$ cat config.mk
export PLATFORM = asap7
export DESIGN_NAME = wb_master_arbiter
export DESIGN_NICKNAME = d
export VERILOG_FILES = /design/src/rtl/wb_master_arbiter.sv
export SDC_FILE = /design/constraint.sdc
export NUM_CORES = 1
export LEC_CHECK = 0
export ABC_CLOCK_PERIOD_IN_PS = 330
export BUFFER_PORTS_ARGS = -buffer_cell BUFx2_ASAP7_75t_R
export CAP_MARGIN = 40
export CORE_UTILIZATION = 28
export CORNER = WC
export CTS_BUF_LIST = BUFx2_ASAP7_75t_R
export DETAILED_ROUTE_END_ITERATION = 10
export MAX_ROUTING_LAYER = M5
export PLACE_DENSITY = 0.85
export SETUP_SLACK_MARGIN = 30.0
export SYNTH_ARGS = -nofsm -noshare
export SYNTH_HDL_FRONTEND = slang
export SYNTH_SLANG_ARGS = --single-unit
export TNS_END_PERCENT = 30
$ cat constraint.sdc
# times in ps, capacitances in fF
create_clock -name clk -period 330 [get_ports clk]
set_clock_uncertainty 15 [all_clocks]
set_input_delay 16.5 -clock clk [delete_from_list [all_inputs] [get_ports clk]]
set_output_delay 16.5 -clock clk [all_outputs]
set_load 0.5 [all_outputs]
$ cat src/rtl/wb_master_arbiter.sv
// ============================================================================
// Module      : wb_master_arbiter
// Description : Two-requester Wishbone arbiter (video_in_store = master 0,
//               video_out fetch = master 1) onto one shared master port.
//               Optional stall watchdog enabled by macro WB_ARB_TIMEOUT_EN.
// Revision    : 1.0 - initial release
// ============================================================================
`default_nettype none

module wb_master_arbiter #(
    parameter int TIMEOUT_CYCLES = 255,
    parameter bit M1_PRIO        = 1'b1
) (
    input  logic        clk,
    input  logic        reset_n,

    input  logic        m0_CYC_I,
    input  logic        m0_STB_I,
    input  logic        m0_LOCK_I,
    input  logic        m0_WE_I,
    input  logic [3:0]  m0_SEL_I,
    input  logic [31:0] m0_ADR_I,
    input  logic [31:0] m0_DAT_I,
    output logic        m0_ACK_O,
    output logic        m0_ERR_O,

    input  logic        m1_CYC_I,
    input  logic        m1_STB_I,
    input  logic        m1_LOCK_I,
    input  logic        m1_WE_I,
    input  logic [3:0]  m1_SEL_I,
    input  logic [31:0] m1_ADR_I,
    input  logic [31:0] m1_DAT_I,
    output logic        m1_ACK_O,
    output logic        m1_ERR_O,

    output logic [31:0] m_DAT_O,

    output logic        p_wb_CYC_O,
    output logic        p_wb_STB_O,
    output logic        p_wb_LOCK_O,
    output logic        p_wb_WE_O,
    output logic [3:0]  p_wb_SEL_O,
    output logic [31:0] p_wb_ADR_O,
    output logic [31:0] p_wb_DAT_O,
    input  logic        p_wb_ACK_I,
    input  logic        p_wb_ERR_I,
    input  logic [31:0] p_wb_DAT_I,

    output logic [1:0]  grant,
    output logic        timeout_irq
);

    localparam logic [1:0] S_IDLE  = 2'd0;
    localparam logic [1:0] S_OWN0  = 2'd1;
    localparam logic [1:0] S_OWN1  = 2'd2;
    localparam logic [1:0] S_ABORT = 2'd3;

    logic [1:0] state;
    logic [1:0] next_state;
    // 1 = master 1 was the most recent owner; also names the owner during ABORT
    logic       last_served;
    logic       owning;
    logic       wd_expire;

    assign owning = (state == S_OWN0) || (state == S_OWN1);

    // ------------------------------------------------------------------
    // Stall watchdog
    // ------------------------------------------------------------------
`ifdef WB_ARB_TIMEOUT_EN
    localparam int WD_W = ($clog2(TIMEOUT_CYCLES + 1) > 8) ? $clog2(TIMEOUT_CYCLES + 1) : 8;

    logic [WD_W-1:0] wd_cnt;

    always_ff @(posedge clk or negedge reset_n) begin
        if (!reset_n) begin
            wd_cnt <= '0;
        end else if (!owning) begin
            wd_cnt <= '0;
        end else if (p_wb_ACK_I || p_wb_ERR_I) begin
            wd_cnt <= '0;
        end else if (p_wb_STB_O) begin
            wd_cnt <= wd_cnt + 1'b1;
        end
    end

    // Fires on the TIMEOUT_CYCLES-th unanswered strobe cycle
    assign wd_expire = owning && p_wb_STB_O && !p_wb_ACK_I && !p_wb_ERR_I &&
                       (wd_cnt == WD_W'(TIMEOUT_CYCLES - 1));
`else
    logic unused_timeout_param;

    assign unused_timeout_param = (TIMEOUT_CYCLES == 0);
    assign wd_expire            = 1'b0;
`endif

    // ------------------------------------------------------------------
    // Arbitration FSM
    // ------------------------------------------------------------------
    always_comb begin
        next_state = state;
        case (state)
            S_IDLE: begin
                if (m0_CYC_I && m1_CYC_I) begin
                    if (M1_PRIO) begin
                        next_state = S_OWN1;
                    end else begin
                        next_state = last_served ? S_OWN0 : S_OWN1;
                    end
                end else if (m1_CYC_I) begin
                    next_state = S_OWN1;
                end else if (m0_CYC_I) begin
                    next_state = S_OWN0;
                end
            end
            S_OWN0: begin
                if (wd_expire) begin
                    next_state = S_ABORT;
                end else if (!m0_CYC_I && !m0_LOCK_I) begin
                    next_state = S_IDLE;
                end
            end
            S_OWN1: begin
                if (wd_expire) begin
                    next_state = S_ABORT;
                end else if (!m1_CYC_I && !m1_LOCK_I) begin
                    next_state = S_IDLE;
                end
            end
            default: begin
                next_state = S_IDLE;
            end
        endcase
    end

    always_ff @(posedge clk or negedge reset_n) begin
        if (!reset_n) begin
            state       <= S_IDLE;
            last_served <= 1'b1;
        end else begin
            state <= next_state;
            if (state == S_IDLE && next_state == S_OWN0) begin
                last_served <= 1'b0;
            end else if (state == S_IDLE && next_state == S_OWN1) begin
                last_served <= 1'b1;
            end
        end
    end

    // ------------------------------------------------------------------
    // Output steering: pure function of state plus the owner's signals
    // ------------------------------------------------------------------
    always_comb begin
        p_wb_CYC_O  = 1'b0;
        p_wb_STB_O  = 1'b0;
        p_wb_LOCK_O = 1'b0;
        p_wb_WE_O   = 1'b0;
        p_wb_SEL_O  = 4'h0;
        p_wb_ADR_O  = 32'h0;
        p_wb_DAT_O  = 32'h0;
        m0_ACK_O    = 1'b0;
        m0_ERR_O    = 1'b0;
        m1_ACK_O    = 1'b0;
        m1_ERR_O    = 1'b0;
        m_DAT_O     = 32'h0;
        grant       = 2'b00;
        timeout_irq = 1'b0;
        case (state)
            S_OWN0: begin
                p_wb_CYC_O  = m0_CYC_I;
                p_wb_STB_O  = m0_STB_I;
                p_wb_LOCK_O = m0_LOCK_I;
                p_wb_WE_O   = m0_WE_I;
                p_wb_SEL_O  = m0_SEL_I;
                p_wb_ADR_O  = m0_ADR_I;
                p_wb_DAT_O  = m0_DAT_I;
                m0_ACK_O    = p_wb_ACK_I;
                m0_ERR_O    = p_wb_ERR_I;
                m_DAT_O     = p_wb_DAT_I;
                grant       = 2'b01;
            end
            S_OWN1: begin
                p_wb_CYC_O  = m1_CYC_I;
                p_wb_STB_O  = m1_STB_I;
                p_wb_LOCK_O = m1_LOCK_I;
                p_wb_WE_O   = m1_WE_I;
                p_wb_SEL_O  = m1_SEL_I;
                p_wb_ADR_O  = m1_ADR_I;
                p_wb_DAT_O  = m1_DAT_I;
                m1_ACK_O    = p_wb_ACK_I;
                m1_ERR_O    = p_wb_ERR_I;
                m_DAT_O     = p_wb_DAT_I;
                grant       = 2'b10;
            end
`ifdef WB_ARB_TIMEOUT_EN
            S_ABORT: begin
                m0_ERR_O    = !last_served;
                m1_ERR_O    = last_served;
                timeout_irq = 1'b1;
            end
`endif
            default: begin
                grant = 2'b00;
            end
        endcase
    end

endmodule

`default_nettype wire
Yosys cells after proc, flatten, opt, wreduce, memory -nomap -nowiden

Index checks and enable logic that the tools add are counted.

Bits of input ports: 180
Output and inout bits: 111
Word-level logic and storage cells: 35
Bits in registers: 2

Eq/ne operators: 5
Reductions and logical operators: 10
Mux-type cells: 19

Operator list:

| operator           | number |
|---|---|
| $pmux 32 s2        | 2 |
| $mux 32            | 1 |
| $mux 2             | 5 |
| $pmux 1 s2         | 4 |
| $pmux 4 s2         | 1 |
| $pmux 2 s3         | 1 |
| $logic_not 1->1    | 4 |
| $mux 1             | 4 |
| $ne 2x1->1 const B | 2 |
| $ne 4x4->1 const B | 1 |
| $pmux 2 s2         | 1 |
| $logic_and 1x1->1  | 3 |
| $reduce_and 3->1   | 1 |
| $eq 2x1->1 const B | 1 |
| $eq 2x2->1 const B | 1 |
| $logic_not 2->1    | 1 |
| $reduce_or 2->1    | 1 |

Logic depth before layout (Yosys ltp)

Gate-level depths: netlist (run 1).

Depth after elaboration: 4
Gate-level depth with buffers: 5

Worst setup path after synthesis (run 1)

Ideal clock, no wire load.

Path type: register to register
Start point: register state[0]
End point: register state[0]
Path slack: 12.1 ps
Arrival time: 269.9 ps
Path buffers: 2
Required time: 282.0 ps
Setup time: 33.0 ps
Clock period less this slack: 317.9 ps
Stages on the path, launching flop included: 6
Path through: DFFASRHQNx1 INVx3 AND2x4 BUFx12f AO32x1 BUFx3

Cells in the longest elaborated chain, start to end: 3
Elaborated cells on any way between the ends: 8

RTL lines:

| element                                                          | line | text |
|---|---|---|
| from (decl)                                                      | 59   | `logic [1:0] state;` |
| from (signal assigned)                                           | 142  | `state <= next_state;` |
| $eq 2x2->1 (tied with other cells)                               | 103  | `case (state)` |
| $ne 2x1->1 (no source line) / $ne 4x4->1 (equally long branches) | -    |  |
| $reduce_and 3->1 (no source line)                                | -    |  |

Several ways; a longest one is shown, not always the timed one.
A chain may end at the register's enable or synchronous reset.

Final worst setup path (run 1)

Start point: register state[0]
End point: output port p_wb_ADR_O[18]

Cells in the longest elaborated chain, start to end: 2
Elaborated cells on any way between the ends: 3

RTL lines:

| element                                         | line | text |
|---|---|---|
| $eq 2x2->1 / $eq 2x1->1 (equally long branches) | 169  | `case (state)` |
| $pmux 32 s2 (*)                                 | 169  |  |
| to (decl)                                       | 44   | `output logic [31:0] p_wb_ADR_O,` |

Mark *: on every way between the ends. The rest lies on a longest branch, timed or not.

==> impl_metrics.tcl, run 1 <==
set metrics [dict create \
    viasPerCell 6.266 \
    clk_path_buf_depth 2 \
    wire_per_inst_microns 2.207 \
    cts-root-buf "BUFx2" \
    dp_cells 485 \
    largest_register "state" \
    path_class "flip-flop to output pin" \
    drcViolationCount 0 \
    clk_latency_ps 48 \
    violations "negative setup slack" \
    cts_tree "done" \
    rr_worst_depth 4 \
    ir_drop_uv 1109 \
    critPathLaunch "state[0]$_DFFE_PN0P_" \
    r2r_start "state[0]$_DFFE_PN0P_" \
    p_per_area_nw_per_um2 4614 \
    grtUsageTotal_pct 15.70 \
    ys_seq_elements 2 \
    hp-class "input pin to flip-flop" \
    dieHeight_microns 10.06 \
    largestRegisters "state: 2 flops" \
    num_rows 29 \
    worstSetupStartpointType "flip-flop" \
    cts_num_sinks 2 \
    rsz0062_at_grt "true" \
    n_antenna_cell 0 \
    start_util_pct 29.05 \
    fmax_mhz 2725 \
    finalSetupViolCount 108 \
    dpl.hpwl_microns 953.5 \
    maxCapViolCount 0 \
    overflow 0 \
    r2r-end "state[0]$_DFFE_PN0P_" \
    area_growth_pct 133.5 \
    coreArea_sq_um 62.58 \
    finalWorstSetupSlack_ps -36.99 \
    htree_levels 1 \
    synth_cell_types 18 \
    wl_m2_microns 306 \
    place_ws_ps 11.09 \
    ys_seq_area_share_pct 4.170 \
    slew_viol_final 0 \
    largest_reg_flops 2 \
    fin_nets 621 \
    cts_buffers 3 \
    filler_cell_count 307 \
    end_kind "output pin" \
    cp.arrival_ps 335 \
    grt_pass1_vias 3124 \
    ys_warn_count 1 \
    worstSetupEndpoint "p_wb_ADR_O[18]" \
    gp_congestion 0.6559 \
    min_period_ps 367.0 \
    routed_wl_mm 1.097 \
    mostFrequentLayoutCells "BUFx2, AO22x2, BUFx3" \
    reg2reg_slack_ps 26 \
    worstMarginPinSlew_ps 79.31 \
    ant_nets 0 \
    drt_iter0_drc 74 \
    io_pins 291 \
    worstPathMaxFanout 23 \
    m4_length_microns 192 \
    status "complete, but fails checks" \
    fin_crit_sh_pct 111.2 \
    synth_area_per_cell_sq_um 0.1280 \
    finalHoldViolations 0 \
    die_w_microns 10.06 \
    port_buffers 289 \
    netlist_instances 142 \
    drive_above_1_share_pct 96.13 \
    grt_max_degree 28 \
    grt_pass1_wl_mm 1.536 \
    required_ps 299 \
    dieArea_sq_um 101.2 \
    mostFrequentLayoutCell "BUFx2" \
    max_slew_margin_pct 75.22 \
    vias 3114 \
    clkTransAtPathRegs_ps 11 \
    wl_m3_microns 419 \
    syn_area_sq_um 18.18 \
    hold_start "m1_CYC_I" \
    power_leakage_nw 629.6 \
    drt_pass1_iterations 2 \
    final_cells 497 \
]
==> metal layers <==
| layer | track usage (%) | up-vias | part of all wire (%) |
|---|---|---|---|
| M1 | - | 1144 | - |
| M2 | 21.62 | 1392 | 28 |
| M3 | 20.68 | 386 | 38 |
| M4 | 7.624 | 192 | 18 |
| M5 | 10.52 | 0 | 16 |
| M6 | - | 0 | 0 |
| M7 | - | - | 0 |
==> metrics by stage <==
step	utilization, %	hold slack, ps	cell area, sq um	total power (W)	setup TNS, ps
floorplan	-	-26.75	18.27	0.00008763	0
global placement	63.49	-5.908	39.73	0.0001661	0
detailed placement	63.49	-5.577	39.73	0.0001677	0
CTS	66.45	1.047	41.58	0.0001907	-3211
global route	67.85	2.413	42.46	0.0002045	-4264
finish	67.85	1.272	42.46	0.0001959	-3377
==> synthesized netlist by cell type <==
library cell	n	area [sq um]
BUFx3	6	0.5249
TIEHIx1	1	0.04374
AO22x2	59	8.602
INVx1	1	0.04374
INVx2	1	0.05832
AO22x1	13	1.706
AND2x4	2	0.2916
AND2x2	33	2.887
XOR2x2	1	0.1604
BUFx12f	7	1.837
BUFx2	7	0.5103
AO32x1	1	0.1166
DFFASRHQNx1	2	0.7582
OR2x2	1	0.08748
AO21x1	1	0.08748
AND3x1	4	0.3499
INVx3	1	0.07290
TIELOx1	1	0.04374
==> report_power, final <==
part           internal (W)  switching [W]
registers        0.00000531     0.00000111
logic              0.000120      0.0000586
clock network    0.00000706     0.00000307
==> worst max-delay path, cell delays in order (launching register included) <==
cell         delay (ps)
DFFASRHQNx1         108
INVx3                21
AND2x6               48
BUFx12f              37
AO22x2               41
BUFx2                29
==> worst min path at each step <==
stage / endpoint / cells past startpoint / slack, ps
floorplan: state[0]$_DFFE_PN0P_ / 0 / -27
global placement: state[1]$_DFFE_PN0P_ / 1 / -6
detailed placement: state[1]$_DFFE_PN0P_ / 1 / -6
CTS: state[0]$_DFFE_PN0P_ / 3 / 1
global route: state[0]$_DFFE_PN0P_ / 3 / 2
finish: state[0]$_DFFE_PN0P_ / 3 / 1
==> timing repair <==
item / 4_1_cts / 5_1_grt
hold endpoints to repair: 3 / 0
cloned: 0 / 2
setup buffers: 2 / 1
gates resized for setup: 50 / 24
hold buffers: 4 / 0
pin swaps: 16 / 5
setup endpoints to repair: 111 / 112
==> kinds of logic (layout without fill, tap and decap cells) <==
group           after synthesis  after routing  synth area share (%)
other cells                   2              3                0.4812
xor+xnor                      1              1                0.8821
simple gates                 40             40                 19.89
buf+inv                      23            319                 16.76
compound gates               74             74                 57.82
flops                         2              2                 4.170
==> area by class of cell <==
type	count	area (sq um)	area share [%]
multi-input cells	115	14.49	34.13
clock buffers	3	0.2187	0.5151
flip-flops and latches	2	0.7582	1.786
well taps	58	1.691	3.984
repair buffers	313	24.99	58.86
inverters	3	0.1750	0.4121
tie cells	3	0.1312	0.3091
Power figures use the tool's default switching activity.
==> run 2, diff against run 1 <==
--- a/config.mk
+++ b/config.mk
@@ -5,7 +5,7 @@
 export SDC_FILE = /design/constraint.sdc
 export NUM_CORES = 1
 export LEC_CHECK = 0
-export ABC_CLOCK_PERIOD_IN_PS = 330
+export ABC_CLOCK_PERIOD_IN_PS = 360
 export BUFFER_PORTS_ARGS = -buffer_cell BUFx2_ASAP7_75t_R
 export CAP_MARGIN = 40
 export CORE_UTILIZATION = 28
==> constraint.sdc (replaced) <==
# times in ps, capacitances in fF
create_clock -name clk -period 360 [get_ports clk]
set_clock_uncertainty 15 [all_clocks]
set_input_delay 18 -clock clk [delete_from_list [all_inputs] [get_ports clk]]
set_output_delay 18 -clock clk [all_outputs]
set_load 0.5 [all_outputs]
==> impl_metrics.tcl, run 2 (synthesized netlist as in run 1, its figures left out) <==
set metrics [dict create \
    drt_iter0_drc 78 \
    path_class "flip-flop to output pin" \
    start_util_pct 29.05 \
    power_leakage_nw 592.5 \
    fin_nets 611 \
    dpl.hpwl_microns 961.8 \
    maxCapViolCount 0 \
    mostFrequentLayoutCells "BUFx2, AO22x2, BUFx3" \
    worstSetupStartpointType "flip-flop" \
    num_rows 29 \
    wl_m2_microns 304 \
    cts_num_sinks 2 \
    filler_cell_count 332 \
    cp.arrival_ps 338 \
    gp_congestion 0.7331 \
    coreArea_sq_um 62.58 \
    worstPathMaxFanout 44 \
    hp-class "input pin to flip-flop" \
    clk_path_buf_depth 2 \
    fin_area_sq_um 41.31 \
    dieHeight_microns 10.06 \
    status "complete, but fails checks" \
    drive_above_1_share_pct 94.41 \
    area_growth_pct 127.2 \
    slew_viol_final 0 \
    max_slew_margin_pct 74.62 \
    overflow 0 \
    port_buffers 289 \
    mostFrequentLayoutCell "BUFx2" \
    largestRegisters "state: 2 flops" \
    violations "negative setup slack" \
    totalNegativeSetupSlack_ps -369.2 \
    m4_length_microns 195 \
    rsz0062_at_grt "true" \
    fin_crit_sh_pct 102.9 \
    ant_nets 0 \
    largest_register "state" \
    finalSetupViolCount 100 \
    die_w_microns 10.06 \
    htree_levels 1 \
    wire_per_inst_microns 2.228 \
    placed_area_sq_um 39.07 \
    ir_drop_uv 964.5 \
    drt_pass1_iterations 4 \
    clkTransAtPathRegs_ps 11 \
    cts-root-buf "BUFx2" \
    dieArea_sq_um 101.2 \
    fmax_mhz 2699 \
    end_kind "output pin" \
    n_antenna_cell 0 \
    grtUsageTotal_pct 15.83 \
    required_ps 327 \
    viasPerCell 6.226 \
    largest_reg_flops 2 \
    worstMarginPinSlew_ps 81.23 \
    drcViolationCount 0 \
    io_pins 291 \
    min_period_ps 370.6 \
    grt_max_degree 45 \
    finalHoldViolations 0 \
    routed_wl_mm 1.085 \
    p_per_area_nw_per_um2 4219 \
    grt_pass1_vias 3064 \
    clk_latency_ps 48 \
    vias 3032 \
    cts_tree "done" \
    cts_buffers 3 \
    regArea_sq_um 0.7582 \
    multiInputGateArea_sq_um 14.30 \
    finalWorstSetupSlack_ps -10.57 \
    grt_pass1_wl_mm 1.549 \
    wl_m3_microns 419 \
]
[run 2: worst max-delay path, cell delays in order (launching register included)]
cell and delay [ps]:
DFFASRHQNx1 108, INVx3 20, AND2x4 38, BUFx12f 36, AO22x2 50, BUFx3 27
[run 2: final timing paths]
kind | start | to | slack (ps) | depth (start not counted)
worst max-delay path | state[0]$_DFFE_PN0P_ | p_wb_SEL_O[1] | -11 | 5
worst min register to register | state[0]$_DFFE_PN0P_ | state[1]$_DFFE_PN0P_ | 149 | 2
min in group asynchronous | reset_n | state[1]$_DFFE_PN0P_ | 12 | 4
worst max register to register | state[1]$_DFFE_PN0P_ | state[1]$_DFFE_PN0P_ | 60 | 5
worst min-delay path | m0_CYC_I | state[0]$_DFFE_PN0P_ | 5 | 2
max in group asynchronous | reset_n | state[0]$_DFFE_PN0P_ | 301 | 4
[run 2: routing by layer]
| layer | global-route usage [%] | vias to the layer above | part of all wire (%) |
|---|---|---|---|
| M6 | - | 0 | 0 |
| M7 | - | - | 0 |
| M5 | 9.637 | 0 | 15 |
| M2 | 22.67 | 1346 | 28 |
| M1 | - | 1124 | - |
| M3 | 20.80 | 367 | 39 |
| M4 | 7.705 | 195 | 18 |
[run 2: final cells by class]
class                   instances  area share [%]
well taps                      58           4.095
multi-input cells             115           34.63
inverters                       3          0.4236
clock buffers                   3          0.5295
flip-flops and latches          2           1.836
tie cells                       3          0.3177
repair buffers                303           58.17
[run 2: power breakdown]
group / switching (W) / internal [W]
Clock: 0.00000279 / 0.00000647
Sequential: 0.00000106 / 0.00000487
Combinational: 0.0000518 / 0.000107
Total: 0.0000557 / 0.000118
[run 2: metrics by stage]
stage | hold slack (ps) | power [W] | setup WS, ps | std cells | utilization (%)
after CTS | 3.327 | 0.0001737 | -5.723 | 487 | 65.75
after global placement | -4.725 | 0.0001479 | 24.93 | 478 | 62.44
after global routing | 1.692 | 0.0001819 | -19.55 | 487 | 66.01
after floorplan | -25.25 | 0.00007979 | 42.11 | 143 | -
final | 4.644 | 0.0001742 | -10.57 | 487 | 66.01
after detailed placement | -4.447 | 0.0001496 | 16.61 | 478 | 62.44
[run 2: what timing repair did]
action / 4_1_cts / 5_1_grt
hold endpoints to repair: 2 / 0
gates resized for setup: 54 / 11
endpoints found under the setup margin: 106 / 108
hold buffers: 3 / 0
gates cloned: 0 / 0
pin swaps: 21 / 13
setup buffers: 3 / 0
==> run 3, diff against run 2 <==
--- a/config.mk
+++ b/config.mk
@@ -13,7 +13,7 @@
 export CTS_BUF_LIST = BUFx2_ASAP7_75t_R
 export DETAILED_ROUTE_END_ITERATION = 10
 export MAX_ROUTING_LAYER = M5
-export PLACE_DENSITY = 0.85
+export PLACE_DENSITY = 0.95
 export SETUP_SLACK_MARGIN = 30.0
 export SYNTH_ARGS = -nofsm -noshare
 export SYNTH_HDL_FRONTEND = slang
==> impl_metrics.tcl, run 3 (synthesized netlist as in run 1, its figures left out) <==
set metrics [dict create \
    fin_nets 613 \
    grt_pass1_vias 3099 \
    drive_above_1_share_pct 94.66 \
    slew_viol_final 0 \
    hp-class "input pin to flip-flop" \
    worstSetupStartpointType "flip-flop" \
    viasPerCell 6.213 \
    finalWorstSetupSlack_ps -16.27 \
    multiInputGateArea_sq_um 14.38 \
    dpl.hpwl_microns 970.4 \
    mostFrequentLayoutCells "BUFx2, AO22x2, AND2x2" \
    gp_congestion 0.6251 \
    worstPathMaxFanout 32 \
    mostFrequentLayoutCell "BUFx2" \
    cts-root-buf "BUFx2" \
    grt_max_degree 33 \
    largest_reg_flops 2 \
    wl_m3_microns 410 \
    io_pins 291 \
    cts_num_sinks 2 \
    largest_register "state" \
    num_rows 29 \
    largestRegisters "state: 2 flops" \
    drt_pass1_iterations 4 \
    clkTransAtPathRegs_ps 13 \
    fmax_mhz 2658 \
    finalHoldViolations 0 \
    required_ps 327 \
    cp.arrival_ps 343 \
    drcViolationCount 0 \
    path_class "flip-flop to output pin" \
    ir_drop_uv 879.6 \
    p_per_area_nw_per_um2 4188 \
    coreArea_sq_um 62.58 \
    wl_m2_microns 303 \
    vias 3038 \
    regArea_sq_um 0.7582 \
    holdWs_ps 1.740 \
    min_period_ps 376.3 \
    filler_cell_count 338 \
    clk_latency_ps 49 \
    violations "negative setup slack" \
    die_w_microns 10.06 \
    htree_levels 1 \
    port_buffers 289 \
    ant_nets 0 \
    n_antenna_cell 0 \
    dieHeight_microns 10.06 \
    maxCapViolCount 0 \
    end_kind "output pin" \
    max_slew_margin_pct 72.13 \
    clk_path_buf_depth 2 \
    totalPowerFinal_w 0.0001732 \
    status "complete, but fails checks" \
    rsz0062_at_grt "true" \
    cts_buffers 3 \
    start_util_pct 29.05 \
    grt_pass1_wl_mm 1.531 \
    power_leakage_nw 590.9 \
    m4_length_microns 175 \
    drt_iter0_drc 82 \
    grtUsageTotal_pct 15.58 \
    worstMarginPinSlew_ps 89.19 \
    routed_wl_mm 1.082 \
    finalSetupViolCount 104 \
    cts_tree "done" \
    wire_per_inst_microns 2.213 \
    fin_crit_sh_pct 104.5 \
    overflow 0 \
    dieArea_sq_um 101.2 \
    area_growth_pct 127.5 \
]
## run 3: cell count changes in the layout (fill, tap and decap cells not counted)
cell | previous run | this run
AO22x1 | 12 | 11
BUFx6f | 0 | 3
AO22x2 | 60 | 61
AND2x2 | 33 | 32
AND2x4 | 2 | 3
BUFx3 | 55 | 29
BUFx2 | 245 | 270
## run 3: critical path, cell delays in order, from the launching register on
cell         delay, ps
DFFASRHQNx1        119
XOR2x2              71
BUFx12f             36
AND2x2              35
BUFx2               28
## run 3: routing by layer
layer	share of wire [%]	vias up	global-route usage, %
M6	0	0	-
M7	0	-	-
M3	38	342	20.27
M4	16	188	7.259
M2	28	1380	20.68
M5	18	0	12.00
M1	-	1128	-
## run 3: layout make-up
type / count / share of cell area, %
Sequential cell: 2 / 1.833
Clock buffer: 3 / 0.5287
Multi-Input combinational cell: 115 / 34.76
Inverter: 3 / 0.4230
Tap cell: 58 / 4.089
Timing Repair Buffer: 305 / 58.05
Tie cell: 3 / 0.3172
## run 3: repair_timing
action | 4_1_cts | 5_1_grt
gates resized for setup | 25 | 20
setup buffers | 4 | 0
hold buffers | 4 | 0
hold endpoints to repair | 3 | 0
pin swaps | 12 | 17
endpoints found under the setup margin | 106 | 109
## run 3: path summary, 6_finish.rpt
| kind | from | end | slack (ps) | cells after the start |
|---|---|---|---|---|
| max in group asynchronous | reset_n | state[1]$_DFFE_PN0P_ | 300 | 4 |
| setup / recovery | state[0]$_DFFE_PN0P_ | m_DAT_O[12] | -16 | 4 |
| hold / removal | m1_CYC_I | state[0]$_DFFE_PN0P_ | 2 | 3 |
| min in group asynchronous | reset_n | state[0]$_DFFE_PN0P_ | 11 | 4 |
| setup reg to reg | state[0]$_DFFE_PN0P_ | state[0]$_DFFE_PN0P_ | 48 | 4 |
| hold reg to reg | state[1]$_DFFE_PN0P_ | state[0]$_DFFE_PN0P_ | 123 | 1 |
## run 3: where the power goes
| part | switching (W) | internal [W] | leakage (nW) |
|---|---|---|---|
| combinational | 0.0000521 | 0.000105 | 583 |
| clock | 0.00000320 | 0.00000648 | 2.83 |
| sequential | 0.00000123 | 0.00000487 | 4.58 |
## run 3: through the flow
step	instances	utilization, %	setup slack [ps]	cell area, sq um	TNS [ps]
floorplan	143	-	42.11	18.23	0
global placement	478	62.53	24.19	39.13	0
detailed placement	478	62.53	15.55	39.13	0
CTS	489	65.49	-16.43	40.98	-1097
global route	489	66.10	-26.54	41.36	-2190
finish	489	66.10	-16.27	41.36	-1187
